<file path="config.mk">
export PLATFORM = ihp-sg13g2
export DESIGN_NAME = ram_arbiter_flat
export DESIGN_NICKNAME = d
export VERILOG_FILES = /design/src/rtl/mem_pkg.sv /design/src/rtl/ram_arbiter_if.sv /design/src/rtl/ram_arbiter_arb2.sv /design/src/rtl/ram_arbiter.sv /design/src/flat_wrapper.sv
export SDC_FILE = /design/constraint.sdc
export NUM_CORES = 1
export LEC_CHECK = 0
export BUFFER_PORTS_ARGS = -buffer_cell sg13g2_buf_2
export CELL_PAD_IN_SITES_DETAIL_PLACEMENT = 0
export CELL_PAD_IN_SITES_GLOBAL_PLACEMENT = 2
export CORE_ASPECT_RATIO = 0.8
export CORE_UTILIZATION = 34
export CTS_BUF_LIST = sg13g2_buf_16
export CTS_CLUSTER_DIAMETER = 40
export DETAILED_ROUTE_END_ITERATION = 8
export PLACE_DENSITY = 0.94
export SKIP_CTS_REPAIR_TIMING = 1
export SLEW_MARGIN = 15
export SYNTH_ARGS = -nofsm -noshare
export SYNTH_HDL_FRONTEND = slang
export SYNTH_SLANG_ARGS = --single-unit
</file>
<file path="constraint.sdc">
create_clock -name clk -period 2.75 [get_ports clk]
set_clock_uncertainty 0.1 [all_clocks]
set_input_delay 0.1375 -clock clk [delete_from_list [all_inputs] [get_ports clk]]
set_output_delay 0.1375 -clock clk [all_outputs]
set_load 0.02 [all_outputs]
</file>
<file path="src/rtl/mem_pkg.sv">
// Package: mem_pkg
// Shared definitions for the single-port RAM and its two-requester arbiter:
//   - FSM state encoding of ram_arbiter
//   - number of requesters
//   - default word/address widths used by ram and ram_arbiter
//   - small helper to turn a requester index into a one-hot vector
package mem_pkg;

    localparam int NUM_REQ        = 2;
    localparam int DEF_DATA_WIDTH = 8;
    localparam int DEF_ADDR_WIDTH = 3;

    typedef enum logic [1:0] {
        ST_IDLE   = 2'd0,
        ST_ACCESS = 2'd1,
        ST_RDWAIT = 2'd2,
        ST_RESP   = 2'd3
    } state_e;

    function automatic logic [NUM_REQ-1:0] onehot2(input logic idx);
        return idx ? 2'b10 : 2'b01;
    endfunction

endpackage

</file>
<file path="src/rtl/ram_arbiter_if.sv">
// Interface: ram_arbiter_if
// Requester-side bus of ram_arbiter. Both requesters share one bundle; the
// per-requester fields are packed side by side (requester i in slice i).
//   req     requester i has a pending access
//   we      1 = write, 0 = read (valid while req[i] is high)
//   addr    addr[i*ADDR_WIDTH +: ADDR_WIDTH]
//   wdata   wdata[i*DATA_WIDTH +: DATA_WIDTH]
//   gnt     one-cycle accept pulse per requester
//   rvalid  one-cycle read-result pulse per requester
//   rd_data shared read result, qualified by rvalid
//   busy    arbiter is not idle
// Modports: master = the client side, slave = the arbiter.
interface ram_arbiter_if
    import mem_pkg::*;
#(
    parameter int DATA_WIDTH = DEF_DATA_WIDTH,
    parameter int ADDR_WIDTH = DEF_ADDR_WIDTH
);
    logic [NUM_REQ-1:0]            req;
    logic [NUM_REQ-1:0]            we;
    logic [NUM_REQ*ADDR_WIDTH-1:0] addr;
    logic [NUM_REQ*DATA_WIDTH-1:0] wdata;
    logic [NUM_REQ-1:0]            gnt;
    logic [NUM_REQ-1:0]            rvalid;
    logic [DATA_WIDTH-1:0]         rd_data;
    logic                          busy;

    modport master (
        output req, we, addr, wdata,
        input  gnt, rvalid, rd_data, busy
    );

    modport slave (
        input  req, we, addr, wdata,
        output gnt, rvalid, rd_data, busy
    );
endinterface

</file>
<file path="src/rtl/ram_arbiter_arb2.sv">
// Module: rr_arb2
// Two-way winner select for ram_arbiter.
// Default build: round-robin. A lone requester wins; on a tie the requester
// that was not granted last wins. rr_last resets to 1 so requester 0 takes
// the first tie after reset.
// With RAM_ARB_FIXED_PRIO_EN defined: requester 0 always wins a tie and no
// history register exists (clk/rst/upd_i ports are absent).
// Ports:
//   clk    in   clock (round-robin build only)
//   rst    in   synchronous active-high reset (round-robin build only)
//   upd_i  in   a grant is being issued this cycle (round-robin build only)
//   req_i  in   pending requests
//   win_o  out  index of the winning requester (meaningful when req_i != 0)
module rr_arb2 (
`ifndef RAM_ARB_FIXED_PRIO_EN
    input  logic       clk,
    input  logic       rst,
    input  logic       upd_i,
`endif
    input  logic [1:0] req_i,
    output logic       win_o
);
`ifndef RAM_ARB_FIXED_PRIO_EN
    logic rr_last_q;
    logic rr_last_d;

    always_comb begin
        win_o = 1'b0;
        if (req_i == 2'b10) begin
            win_o = 1'b1;
        end else if (req_i == 2'b11) begin
            win_o = ~rr_last_q;
        end
    end

    assign rr_last_d = upd_i ? win_o : rr_last_q;

    always_ff @(posedge clk) begin
        if (rst) begin
            rr_last_q <= 1'b1;
        end else begin
            rr_last_q <= rr_last_d;
        end
    end
`else
    // Requester 1 only wins when requester 0 is silent.
    assign win_o = ~req_i[0] & req_i[1];
`endif
endmodule

</file>
<file path="src/rtl/ram_arbiter.sv">
// Module: ram_arbiter
// Two-requester arbiter/sequencer in front of a single-port synchronous RAM.
// One access (write or read) is accepted per grant; the RAM ports are driven
// from registers and read data comes back with a per-requester valid pulse.
//   write: IDLE -> ACCESS -> IDLE                (next request sampled 2 cycles later)
//   read : IDLE -> ACCESS -> RDWAIT -> RESP -> IDLE
// Optional build macro: RAM_ARB_FIXED_PRIO_EN (fixed priority, requester 0
// wins ties) -- handled inside rr_arb2.
// Ports:
//   clk          in   clock
//   rst          in   synchronous active-high reset
//   bus          slave modport of ram_arbiter_if (req/we/addr/wdata in,
//                gnt/rvalid/rd_data/busy out)
//   ram_wr_en    out  RAM wr_en
//   ram_addr     out  RAM addr
//   ram_wr_data  out  RAM w_data
//   ram_rd_data  in   RAM r_data (valid one cycle after the address)
module ram_arbiter
    import mem_pkg::*;
#(
    parameter int DATA_WIDTH = DEF_DATA_WIDTH,
    parameter int ADDR_WIDTH = DEF_ADDR_WIDTH
) (
    input  logic                  clk,
    input  logic                  rst,
    ram_arbiter_if.slave          bus,
    output logic                  ram_wr_en,
    output logic [ADDR_WIDTH-1:0] ram_addr,
    output logic [DATA_WIDTH-1:0] ram_wr_data,
    input  logic [DATA_WIDTH-1:0] ram_rd_data
);
    state_e                state_q, state_d;
    logic [NUM_REQ-1:0]    gnt_q, gnt_d;
    logic [NUM_REQ-1:0]    rvalid_q, rvalid_d;
    logic [DATA_WIDTH-1:0] rd_data_q, rd_data_d;
    logic                  busy_q, busy_d;
    logic                  ram_wr_en_q, ram_wr_en_d;
    logic [ADDR_WIDTH-1:0] ram_addr_q, ram_addr_d;
    logic [DATA_WIDTH-1:0] ram_wr_data_q, ram_wr_data_d;
    logic                  sel_q, sel_d;     // requester being served
    logic                  is_wr_q, is_wr_d; // access being served is a write

    logic win;
    logic grant;

    rr_arb2 u_arb (
`ifndef RAM_ARB_FIXED_PRIO_EN
        .clk   (clk),
        .rst   (rst),
        .upd_i (grant),
`endif
        .req_i (bus.req),
        .win_o (win)
    );

    always_comb begin
        state_d       = state_q;
        gnt_d         = '0;
        rvalid_d      = '0;
        rd_data_d     = rd_data_q;
        ram_wr_en_d   = 1'b0;
        ram_addr_d    = ram_addr_q;
        ram_wr_data_d = ram_wr_data_q;
        sel_d         = sel_q;
        is_wr_d       = is_wr_q;
        grant         = 1'b0;

        case (state_q)
            ST_IDLE: begin
                if (|bus.req) begin
                    grant         = 1'b1;
                    ram_addr_d    = win ? bus.addr[ADDR_WIDTH +: ADDR_WIDTH]
                                        : bus.addr[0 +: ADDR_WIDTH];
                    ram_wr_data_d = win ? bus.wdata[DATA_WIDTH +: DATA_WIDTH]
                                        : bus.wdata[0 +: DATA_WIDTH];
                    ram_wr_en_d   = bus.we[win];
                    gnt_d         = onehot2(win);
                    sel_d         = win;
                    is_wr_d       = bus.we[win];
                    state_d       = ST_ACCESS;
                end
            end
            // RAM performs the access at the edge closing this cycle.
            ST_ACCESS: begin
                state_d = is_wr_q ? ST_IDLE : ST_RDWAIT;
            end
            // RAM read data is on ram_rd_data now.
            ST_RDWAIT: begin
                rd_data_d = ram_rd_data;
                rvalid_d  = onehot2(sel_q);
                state_d   = ST_RESP;
            end
            ST_RESP: begin
                state_d = ST_IDLE;
            end
            default: begin
                state_d = ST_IDLE;
            end
        endcase

        // busy is registered, so it follows the state being entered.
        busy_d = (state_d != ST_IDLE);
    end

    always_ff @(posedge clk) begin
        if (rst) begin
            state_q       <= ST_IDLE;
            gnt_q         <= '0;
            rvalid_q      <= '0;
            rd_data_q     <= '0;
            busy_q        <= 1'b0;
            ram_wr_en_q   <= 1'b0;
            ram_addr_q    <= '0;
            ram_wr_data_q <= '0;
            sel_q         <= 1'b0;
            is_wr_q       <= 1'b0;
        end else begin
            state_q       <= state_d;
            gnt_q         <= gnt_d;
            rvalid_q      <= rvalid_d;
            rd_data_q     <= rd_data_d;
            busy_q        <= busy_d;
            ram_wr_en_q   <= ram_wr_en_d;
            ram_addr_q    <= ram_addr_d;
            ram_wr_data_q <= ram_wr_data_d;
            sel_q         <= sel_d;
            is_wr_q       <= is_wr_d;
        end
    end

    assign bus.gnt     = gnt_q;
    assign bus.rvalid  = rvalid_q;
    assign bus.rd_data = rd_data_q;
    assign bus.busy    = busy_q;
    assign ram_wr_en   = ram_wr_en_q;
    assign ram_addr    = ram_addr_q;
    assign ram_wr_data = ram_wr_data_q;
endmodule
</file>
<file path="src/flat_wrapper.sv">
// flat-port wrapper written by rule: the top's interface ports become plain ports
module ram_arbiter_flat import mem_pkg::*;
#(
    parameter int DATA_WIDTH = DEF_DATA_WIDTH,
    parameter int ADDR_WIDTH = DEF_ADDR_WIDTH
)
  (clk, rst, ram_wr_en, ram_addr, ram_wr_data, ram_rd_data, bus_req, bus_we, bus_addr, bus_wdata, bus_gnt, bus_rvalid, bus_rd_data, bus_busy);
  ram_arbiter_if #(.DATA_WIDTH(DATA_WIDTH), .ADDR_WIDTH(ADDR_WIDTH)) bus_i ();
  input  logic clk;
  input  logic rst;
  output logic ram_wr_en;
  output logic [ADDR_WIDTH-1:0] ram_addr;
  output logic [DATA_WIDTH-1:0] ram_wr_data;
  input  logic [DATA_WIDTH-1:0] ram_rd_data;
  input wire logic [$bits(bus_i.req)-1:0] bus_req;
  input wire logic [$bits(bus_i.we)-1:0] bus_we;
  input wire logic [$bits(bus_i.addr)-1:0] bus_addr;
  input wire logic [$bits(bus_i.wdata)-1:0] bus_wdata;
  output wire logic [$bits(bus_i.gnt)-1:0] bus_gnt;
  output wire logic [$bits(bus_i.rvalid)-1:0] bus_rvalid;
  output wire logic [$bits(bus_i.rd_data)-1:0] bus_rd_data;
  output wire logic [$bits(bus_i.busy)-1:0] bus_busy;
  assign bus_i.req = bus_req;
  assign bus_i.we = bus_we;
  assign bus_i.addr = bus_addr;
  assign bus_i.wdata = bus_wdata;
  assign bus_gnt = bus_i.gnt;
  assign bus_rvalid = bus_i.rvalid;
  assign bus_rd_data = bus_i.rd_data;
  assign bus_busy = bus_i.busy;
  ram_arbiter #(.DATA_WIDTH(DATA_WIDTH), .ADDR_WIDTH(ADDR_WIDTH)) u_core (.clk(clk), .rst(rst), .bus(bus_i), .ram_wr_en(ram_wr_en), .ram_addr(ram_addr), .ram_wr_data(ram_wr_data), .ram_rd_data(ram_rd_data));
endmodule
</file>
==> results of run 1 <==
[per-stage QoR]
step                total power (µW)  setup slack [ns]  hold slack [ns]  area, µm²  utilization
floorplan                        743              1.79            0.143       2890            -
global placement                 799              1.55            0.175       3420        0.457
detailed placement               800              1.50            0.174       3420        0.457
CTS                             1440              1.57           0.0468       3840        0.513
global route                    1480              1.45           0.0527       3840        0.513
finish                          1430              1.55           0.0519       3840        0.513
[final timing paths]
kind,endpoint,slack [ns],cells after the start
worst min-delay path,u_core.bus.rd_data[0]$_SDFFE_PP0P_,0.05,3
worst min register to register,u_core.bus.rvalid[0]$_SDFF_PP0_,0.19,1
worst max-delay path,u_core.ram_wr_data[6]$_SDFFE_PP0P_,1.55,5
worst max register to register,u_core.ram_wr_data[6]$_SDFFE_PP0P_,1.55,5
[cells by family after synthesis]
group                  Yosys count  share of synthesized area
DFF                             30                      0.548
AOI/OAI and AO/OA               49                      0.214
and+or+nand+nor                 49                      0.158
buffers and inverters           30                     0.0778
other                            1                    0.00270
[flip-flops by register name, indices dropped and copies added, names as in the netlist, 2 cells and up]
register	flops
u_core.state_q	2
u_core.bus.rvalid	2
u_core.bus.rd_data	8
u_core.bus.gnt	2
u_core.ram_wr_data	8
u_core.ram_addr	3
[power groups by stage]
stage	clock [µW]	sequential [µW]	combinational, µW
3_3_place_gp	0	654	145
3_5_place_dp	0	655	146
6_report	634	651	145
5_1_grt	663	654	163
2_1_floorplan	0	669	73.3
4_1_cts	644	651	147
[area by class of cell]
class                      count  area [µm²]  area share
clock inverter                 2        10.9     0.00284
inverter                      16        87.1      0.0227
clock buffer                   9         408       0.106
multi-input combinational     98         998       0.260
tie                           30         218      0.0567
sequential                    30        1470       0.383
timing repair buffer          74         646       0.168
[worst max-delay path: stages (launching register included)]
cell and delay (ns):
dfrbpq_1 0.22, or2_1 0.16, buf_1 0.14, buf_1 0.18
a221oi_1 0.08, a221oi_1 0.17
[cells in the mapped netlist]
cell type / instances / area [µm²]
dfrbpq_1: 30 / 1470
a221oi_1: 24 / 348
nand2_1: 18 / 131
inv_1: 16 / 87.1
o21ai_1: 14 / 127
and2_1: 13 / 118
a21oi_1: 11 / 99.8
buf_1: 9 / 65.3
nor3_1: 4 / 36.3
buf_2: 3 / 27.2
nor2_1: 3 / 21.8
or2_1: 3 / 27.2
or3_1: 3 / 38.1
buf_4: 2 / 29.0
nor2b_1: 2 / 18.1
nand2b_1: 1 / 9.07
nand3b_1: 1 / 12.7
nor4_1: 1 / 10.9
tiehi: 1 / 7.26
[per-layer routing]
layer / wire length, µm / vias to the layer above / share of wire / GRT usage
Metal3: 2250 / 12 / 0.37 / 0.0812
Metal1: - / 757 / - / -
Metal2: 3700 / 566 / 0.62 / 0.159
Metal4: 58 / 0 / 0.0097 / 0
Metal5: 0 / - / 0 / 0
==> flow_summary.json, run 1 <==
{
  "status": "complete, no violations",
  "max-vdd-ir-drop_uv": 3310,
  "power.density_mw_per_mm2": 373,
  "hold_viol": 0,
  "initial_utilization": 0.359,
  "fmax_ghz": 0.834,
  "relSlewSlack": 0.880,
  "dr.pass1.iters": 4,
  "cts_tree": "built",
  "num_vias": 1335,
  "p_sw_frac": 0.179,
  "fin_crit_sh": 0.436,
  "report.final.slew_viol_count": 0,
  "layout.filler_cells": 443,
  "setup_violations": 0,
  "grt_pass1_wl_mm": 9.56,
  "hold_class": "in -> reg",
  "dieArea_mm2": 0.0154,
  "final_common_cell": "buf_2",
  "rows": 20,
  "syn2layout_area_growth_pct": 43.0,
  "ys_warn_count": 1,
  "tapCellCount": 0,
  "clockRootBuffer": "buf_16",
  "grt_pass1_vias": 1541,
  "rsz0062_at_grt": "false",
  "syn_area_mm2": 0.00268,
  "drt_wl_total_mm": 6.01,
  "switching_power_uw": 256,
  "synth_seq_area_share": 0.548,
  "ys_types": 19,
  "period_needed_ns": 1.20,
  "p_leak_uw": 0.251,
  "hpwl_mm": 4.76,
  "ios": 61,
  "layout_common_cells": "buf_2 (60), dfrbpq_1 (30), tiehi (30)",
  "core_mm2": 0.00748,
  "synthCells": 159,
  "gp_congestion": 0.481,
  "cp_data_arrival_time_ns": 1.10,
  "worstSetupStartpointType": "flip-flop",
  "gr-usage-all-layers": 0.0574,
  "stdcell_count": 259,
  "n_antenna_cell": 0,
  "cts_sinks": 30,
  "final_nets": 295,
  "antenna_found_initial": 0,
  "startpoint": "u_core.state_q[1]$_SDFF_PP0_",
  "cts_buffers": 9,
  "globalRouteOverflowTotal": 0,
  "drt_iter0_markers": 81,
  "syn_area_per_cell_um2": 16.9,
  "critPathKind": "reg -> reg",
  "clock_path_buffers": 2,
  "port_buffers": 60,
  "comb_power_share": 0.102,
  "die_h_um": 114,
  "dieWidth_um": 134,
  "cp_max_fo": 8,
  "reg2reg_from": "u_core.state_q[1]$_SDFF_PP0_",
  "endpoint_kind": "flip-flop",
  "drc": 0,
  "maxCapViolCount": 0,
  "dp_cells": 248,
  "min_from": "ram_rd_data[0]",
  "required_ns": 2.66,
  "drive_gt1_frac": 0.266,
  "ys_seq_elements": 30,
  "viasPerCell": 5.15,
  "drv_fanout": 0,
  "cts_max_level": 3,
  "worst_pin_slew_ns": 0.301,
  "grt_max_degree": 9,
  "p_int_uw": 1170,
  "routedWlPerCell_um": 23.2,
  "clkLatencyLatePin_ns": 0.16,
  "path_clk_slew_ns": 0.02,
  "p_seq_frac": 0.455,
  "setup_tns_ns": 0,
  "pwr-share-clk": 0.443,
  "ant_nets": 0
}
Power figures use the tool's default switching activity.
==> inputs of run 2 (changes only) <==
--- a/config.mk
+++ b/config.mk
@@ -5,15 +5,16 @@
 export SDC_FILE = /design/constraint.sdc
 export NUM_CORES = 1
 export LEC_CHECK = 0
+export ABC_AREA = 1
 export BUFFER_PORTS_ARGS = -buffer_cell sg13g2_buf_2
 export CELL_PAD_IN_SITES_DETAIL_PLACEMENT = 0
 export CELL_PAD_IN_SITES_GLOBAL_PLACEMENT = 2
 export CORE_ASPECT_RATIO = 0.8
-export CORE_UTILIZATION = 34
+export CORE_UTILIZATION = 28
 export CTS_BUF_LIST = sg13g2_buf_16
 export CTS_CLUSTER_DIAMETER = 40
 export DETAILED_ROUTE_END_ITERATION = 8
-export PLACE_DENSITY = 0.94
+export PLACE_DENSITY = 0.84
 export SKIP_CTS_REPAIR_TIMING = 1
 export SLEW_MARGIN = 15
 export SYNTH_ARGS = -nofsm -noshare
==> constraint.sdc (replaced) <==
create_clock -name clk -period 1 [get_ports clk]
set_clock_uncertainty 0.1 [all_clocks]
set_input_delay 0.05 -clock clk [delete_from_list [all_inputs] [get_ports clk]]
set_output_delay 0.05 -clock clk [all_outputs]
set_load 0.02 [all_outputs]
==> run 2 against run 1 <==
Die area rose by 18%. Power grew to 3.0 times the previous value. Sequential share of layout area decreased by 2.8 points. Cell count is 12% higher. Global-route usage decreased by 1.1 points. Via count is 1.6% lower. Critical path type unchanged. Non-clock buffer count rose by 11. Critical path depth rose by 1. Wire length up 0.37%. Fmax is 31% higher. Count of clock-buffer cells in the layout unchanged.
==> flow_summary.json, run 2 <==
{
  "ios": 61,
  "dr.pass1.iters": 4,
  "clockRootBuffer": "buf_16",
  "drt_iter0_markers": 34,
  "drive_gt1_frac": 0.368,
  "ant_nets": 0,
  "synth_ff_type": "dfrbpq_1",
  "grt_pass1_vias": 1463,
  "final_common_cell": "buf_2",
  "synth_area_leader_cell": "dfrbpq_1",
  "cts_tree": "built",
  "synth_seq_area_share": 0.530,
  "num_vias": 1314,
  "ys_types": 18,
  "gr-usage-all-layers": 0.0462,
  "layout_common_cells": "buf_2 (67), nand2_1 (36), dfrbpq_1 (30), tiehi (30), nand3_1 (16)",
  "relSlewSlack": 0.925,
  "max-vdd-ir-drop_uv": 12200,
  "tapCellCount": 0,
  "cts_max_level": 3,
  "hold_viol": 0,
  "required_ns": 0.93,
  "dr_wl_metal3_mm": 2.71,
  "synth.top_cell.area_share": 0.530,
  "port_buffers": 60,
  "viasPerCell": 4.52,
  "grt_pass1_wl_mm": 9.17,
  "wl_metal4_um": 0,
  "p_int_uw": 3450,
  "cp_max_fo": 6,
  "routedWlPerCell_um": 20.7,
  "switching_power_uw": 840,
  "dieWidth_um": 146,
  "p_sw_frac": 0.196,
  "setup_violations": 0,
  "n_antenna_cell": 0,
  "maxCapViolCount": 0,
  "antenna_found_initial": 0,
  "drt_wl_total_mm": 6.03,
  "core_mm2": 0.00964,
  "drv_fanout": 0,
  "syn2layout_area_growth_pct": 49.6,
  "fmax_ghz": 1.09,
  "syn_area_mm2": 0.00277,
  "gp_congestion": 0.509,
  "report.final.slew_viol_count": 0,
  "worst_pin_slew_ns": 0.189,
  "stdcell_count": 291,
  "cp_data_arrival_time_ns": 0.84,
  "ys_top_cells_by_area": "dfrbpq_1 (53%), nand2_1 (9.4%), nand3_1 (5.2%)",
  "p_leak_uw": 0.368,
  "yosysMostFrequentCell": "nand2_1",
  "hpwl_mm": 4.88,
  "p_seq_frac": 0.438,
  "synthTopCellsByCount": "nand2_1 (36), dfrbpq_1 (30), nand3_1 (16), nor2b_1 (12)",
  "grt_max_degree": 9,
  "setup_tns_ns": 0,
  "dieArea_mm2": 0.0181,
  "ys_seq_elements": 30,
  "fin_crit_sh": 0.914,
  "status": "complete, no violations",
  "period_needed_ns": 0.914,
  "worstSetupStartpointType": "flip-flop",
  "initial_utilization": 0.287,
  "endpoint_kind": "flip-flop",
  "path_clk_slew_ns": 0.02,
  "synthCells": 174,
  "rows": 23,
  "ys_warn_count": 1,
  "cts_buffers": 9,
  "cts_sinks": 30,
  "power.density_mw_per_mm2": 1030,
  "pwr-share-clk": 0.409,
  "clkLatencyLatePin_ns": 0.16,
  "layout.filler_cells": 625,
  "syn_area_per_cell_um2": 15.9,
  "die_h_um": 124,
  "wl_metal2_mm": 3.32,
  "r2r_slack_ns": 0.09,
  "final_nets": 327,
  "drc": 0,
  "critPathKind": "reg -> reg",
  "globalRouteOverflowTotal": 0,
  "clock_path_buffers": 2,
  "hold_class": "in -> reg",
  "dp_cells": 270,
  "comb_power_share": 0.152
}
run 2: critical path, stage by stage, from the launching register on:
cell	delay [ns]
dfrbpq_1	0.21
nor2_2	0.09
nand2_2	0.08
buf_2	0.14
nand2b_1	0.05
nand2_1	0.05
nor2_1	0.07
run 2: logic make-up (layout without fill, tap and decap cells):
group / Yosys count / count (layout) / share of synthesized area
other: 1 / 30 / 0.00262
AO/OA/AOI/OAI: 17 / 17 / 0.0557
buffers and inverters: 20 / 108 / 0.0661
AND/OR/NAND/NOR: 106 / 106 / 0.345
flip-flops: 30 / 30 / 0.530
run 2: layer usage:
layer | up-vias | part of all wire | global-route usage
Metal4 | 0 | 0 | 0
Metal1 | 774 | - | -
Metal5 | - | 0 | 0
Metal3 | 0 | 0.45 | 0.0786
Metal2 | 540 | 0.55 | 0.110
run 2: worst paths after layout:
path / start / endpoint / cells after the start
worst min-delay path: rst / u_core.ram_wr_en$_SDFF_PP0_ / 4
worst max register to register: u_core.state_q[0]$_SDFF_PP0_ / u_core.ram_addr[0]$_SDFFE_PP0P_ / 6
worst max-delay path: u_core.state_q[0]$_SDFF_PP0_ / u_core.ram_addr[0]$_SDFFE_PP0P_ / 6
worst min register to register: u_core.sel_q$_SDFFE_PP0P_ / u_core.bus.rvalid[0]$_SDFF_PP0_ / 1
run 2: final cells by class:
type | count | area (µm²) | area share
clock inverters | 2 | 10.9 | 0.00263
flip-flops and latches | 30 | 1470 | 0.355
tie cells | 30 | 218 | 0.0525
repair buffers | 85 | 860 | 0.208
multi-input cells | 123 | 1110 | 0.268
clock buffers | 9 | 408 | 0.0985
inverters | 12 | 67.1 | 0.0162
run 2: per-stage QoR:
stage	setup slack (ns)	instance area, µm²	total power (µW)	utilization	hold slack, ns
CTS	0.0294	3980	4310	0.413	-0.0753
detailed placement	0.0518	3560	2530	0.369	0.105
floorplan	0.170	2980	2300	-	0.00272
finish	0.0861	4140	4290	0.430	0.0194
global route	-0.0124	4140	4460	0.430	0.0260
global placement	0.0436	3560	2520	0.369	0.107
run 2: power groups by stage:
stage	Clock [µW]	Combinational, µW	Sequential (µW)
6_report	1750	653	1880
5_1_grt	1830	733	1890
4_1_cts	1790	639	1880
3_5_place_dp	0	636	1890
3_3_place_gp	0	636	1890
2_1_floorplan	0	347	1950
==> inputs of run 3 (changes only) <==
--- a/config.mk
+++ b/config.mk
@@ -9,11 +9,12 @@
 export BUFFER_PORTS_ARGS = -buffer_cell sg13g2_buf_2
 export CELL_PAD_IN_SITES_DETAIL_PLACEMENT = 0
 export CELL_PAD_IN_SITES_GLOBAL_PLACEMENT = 2
-export CORE_ASPECT_RATIO = 0.8
+export CORE_ASPECT_RATIO = 1.1
 export CORE_UTILIZATION = 28
 export CTS_BUF_LIST = sg13g2_buf_16
 export CTS_CLUSTER_DIAMETER = 40
 export DETAILED_ROUTE_END_ITERATION = 8
+export GPL_TIMING_DRIVEN = 0
 export PLACE_DENSITY = 0.84
 export SKIP_CTS_REPAIR_TIMING = 1
 export SLEW_MARGIN = 15
==> run 3 against run 2 <==
Via count rose by 2.5%. Largest power group unchanged. First-iteration DRC count rose by 35%. Die area fell by 0.19%. Power rose by 1.8%. Combinational power rose by 13%. Core utilization rose by 1.7 points. Non-clock buffer count rose by 13. Critical path type unchanged. Clock power barely moved. Largest cell class unchanged. Sequential cell count did not move.
==> flow_summary.json, run 3 (synthesis gave the netlist of run 2 again) <==
{
  "status": "complete, no violations",
  "antenna_found_initial": 0,
  "period_needed_ns": 0.941,
  "core_mm2": 0.00965,
  "gp_congestion": 0.516,
  "place_ws_ns": -0.156,
  "drc": 0,
  "hold_class": "in -> reg",
  "tapCellCount": 0,
  "report.final.slew_viol_count": 0,
  "layout_common_cells": "buf_2 (63), nand2_1 (35), tiehi (30)",
  "fin_crit_sh": 0.941,
  "final_nets": 340,
  "num_vias": 1347,
  "p_leak_uw": 0.359,
  "critPathKind": "reg -> reg",
  "grt_max_degree": 9,
  "globalRouteOverflowTotal": 0,
  "wl_metal2_mm": 3.47,
  "wl_metal4_um": 30,
  "cp_data_arrival_time_ns": 0.88,
  "viasPerCell": 4.43,
  "setup_slack_ns": 0.0591,
  "grt_busiest_layer": "Metal2",
  "endpoint_kind": "flip-flop",
  "drt_wl_total_mm": 6.08,
  "cts_buffers": 9,
  "n_antenna_cell": 0,
  "reg2reg_from": "u_core.state_q[1]$_SDFF_PP0_",
  "dp_cells": 271,
  "initial_utilization": 0.287,
  "ant_nets": 0,
  "clockRootBuffer": "buf_16",
  "dr.pass1.iters": 4,
  "grt_use_metal2": 0.116,
  "metal3_usage": 0.0736,
  "worst_pin_slew_ns": 0.267,
  "grt_pass1_vias": 1401,
  "hpwl_mm": 4.70,
  "clock_path_buffers": 2,
  "dieWidth_um": 130,
  "min_from": "rst",
  "port_buffers": 60,
  "finalPower_uw": 4360,
  "drt_iter0_markers": 46,
  "routedWlPerCell_um": 20.0,
  "cts_max_level": 3,
  "required_ns": 0.94,
  "path_clk_slew_ns": 0.02,
  "die_h_um": 139,
  "hold_viol": 0,
  "gr-usage-all-layers": 0.0459,
  "cts_sinks": 30,
  "worstSetupStartpointType": "flip-flop",
  "cp_max_fo": 8,
  "fmax_ghz": 1.06,
  "ios": 61,
  "max-vdd-ir-drop_uv": 6620,
  "setup_violations": 0,
  "cts_tree": "built",
  "clkLatencyLatePin_ns": 0.16,
  "startpoint": "u_core.state_q[1]$_SDFF_PP0_",
  "stdcell_count": 304,
  "grt_use_metal4": 0,
  "syn2layout_area_growth_pct": 55.6,
  "maxCapViolCount": 0,
  "drv_fanout": 0,
  "dr_wl_metal3_mm": 2.58,
  "drive_gt1_frac": 0.372,
  "rows": 27,
  "final_common_cell": "buf_2",
  "relSlewSlack": 0.893,
  "dieArea_mm2": 0.0181,
  "grt_pass1_wl_mm": 8.97,
  "power.density_mw_per_mm2": 1010
}
run 3: cell types whose count changed in the layout (fill, tap and decap cells not counted), sizes merged:
cell | previous run | this run
buf | 85 | 98
run 3: final timing paths:
| kind | end | slack, ns | depth (start not counted) |
|---|---|---|---|
| worst max-delay path | u_core.ram_wr_data[4]$_SDFFE_PP0P_ | 0.06 | 6 |
| worst min-delay path | u_core.ram_wr_en$_SDFF_PP0_ | 0.007 | 4 |
| worst max register to register | u_core.ram_wr_data[4]$_SDFFE_PP0P_ | 0.06 | 6 |
| worst min register to register | u_core.bus.rvalid[0]$_SDFF_PP0_ | 0.16 | 1 |
run 3: area by class of cell:
cell class	count	area [µm²]
buffer	7	122
clock buffer	9	408
clock inverter	2	10.9
fill	624	5340
inverter	12	67.1
multi-input combinational	123	1110
sequential	30	1480
tie	30	218
timing repair buffer	91	896
run 3: critical path, stage by stage (launching register included):
cell and delay, ns:
dfrbpq_2 0.19, nor3_2 0.17, buf_8 0.12, buf_8 0.08, nand2_1 0.05, nor2b_1 0.08, nor2_2 0.04
run 3: routing by layer:
layer   share of wire  up-vias
Metal5              0        -
Metal4         0.0049        0
Metal3           0.42        6
Metal2           0.57      543
Metal1              -      798
run 3: through the flow:
stage | hold WS [ns] | area (µm²) | utilization | setup TNS, ns
global route | 0.0187 | 4310 | 0.447 | -0.0309
floorplan | 0.00272 | 2980 | - | 0
finish | 0.00736 | 4310 | 0.447 | 0
detailed placement | 0.109 | 3580 | 0.371 | -2.00
CTS | -0.0635 | 4000 | 0.415 | -2.23
global placement | 0.101 | 3530 | 0.365 | 0
run 3: power by group:
group	internal [µW]	switching, µW
sequential	1830	45.5
combinational	365	375
clock	1310	433
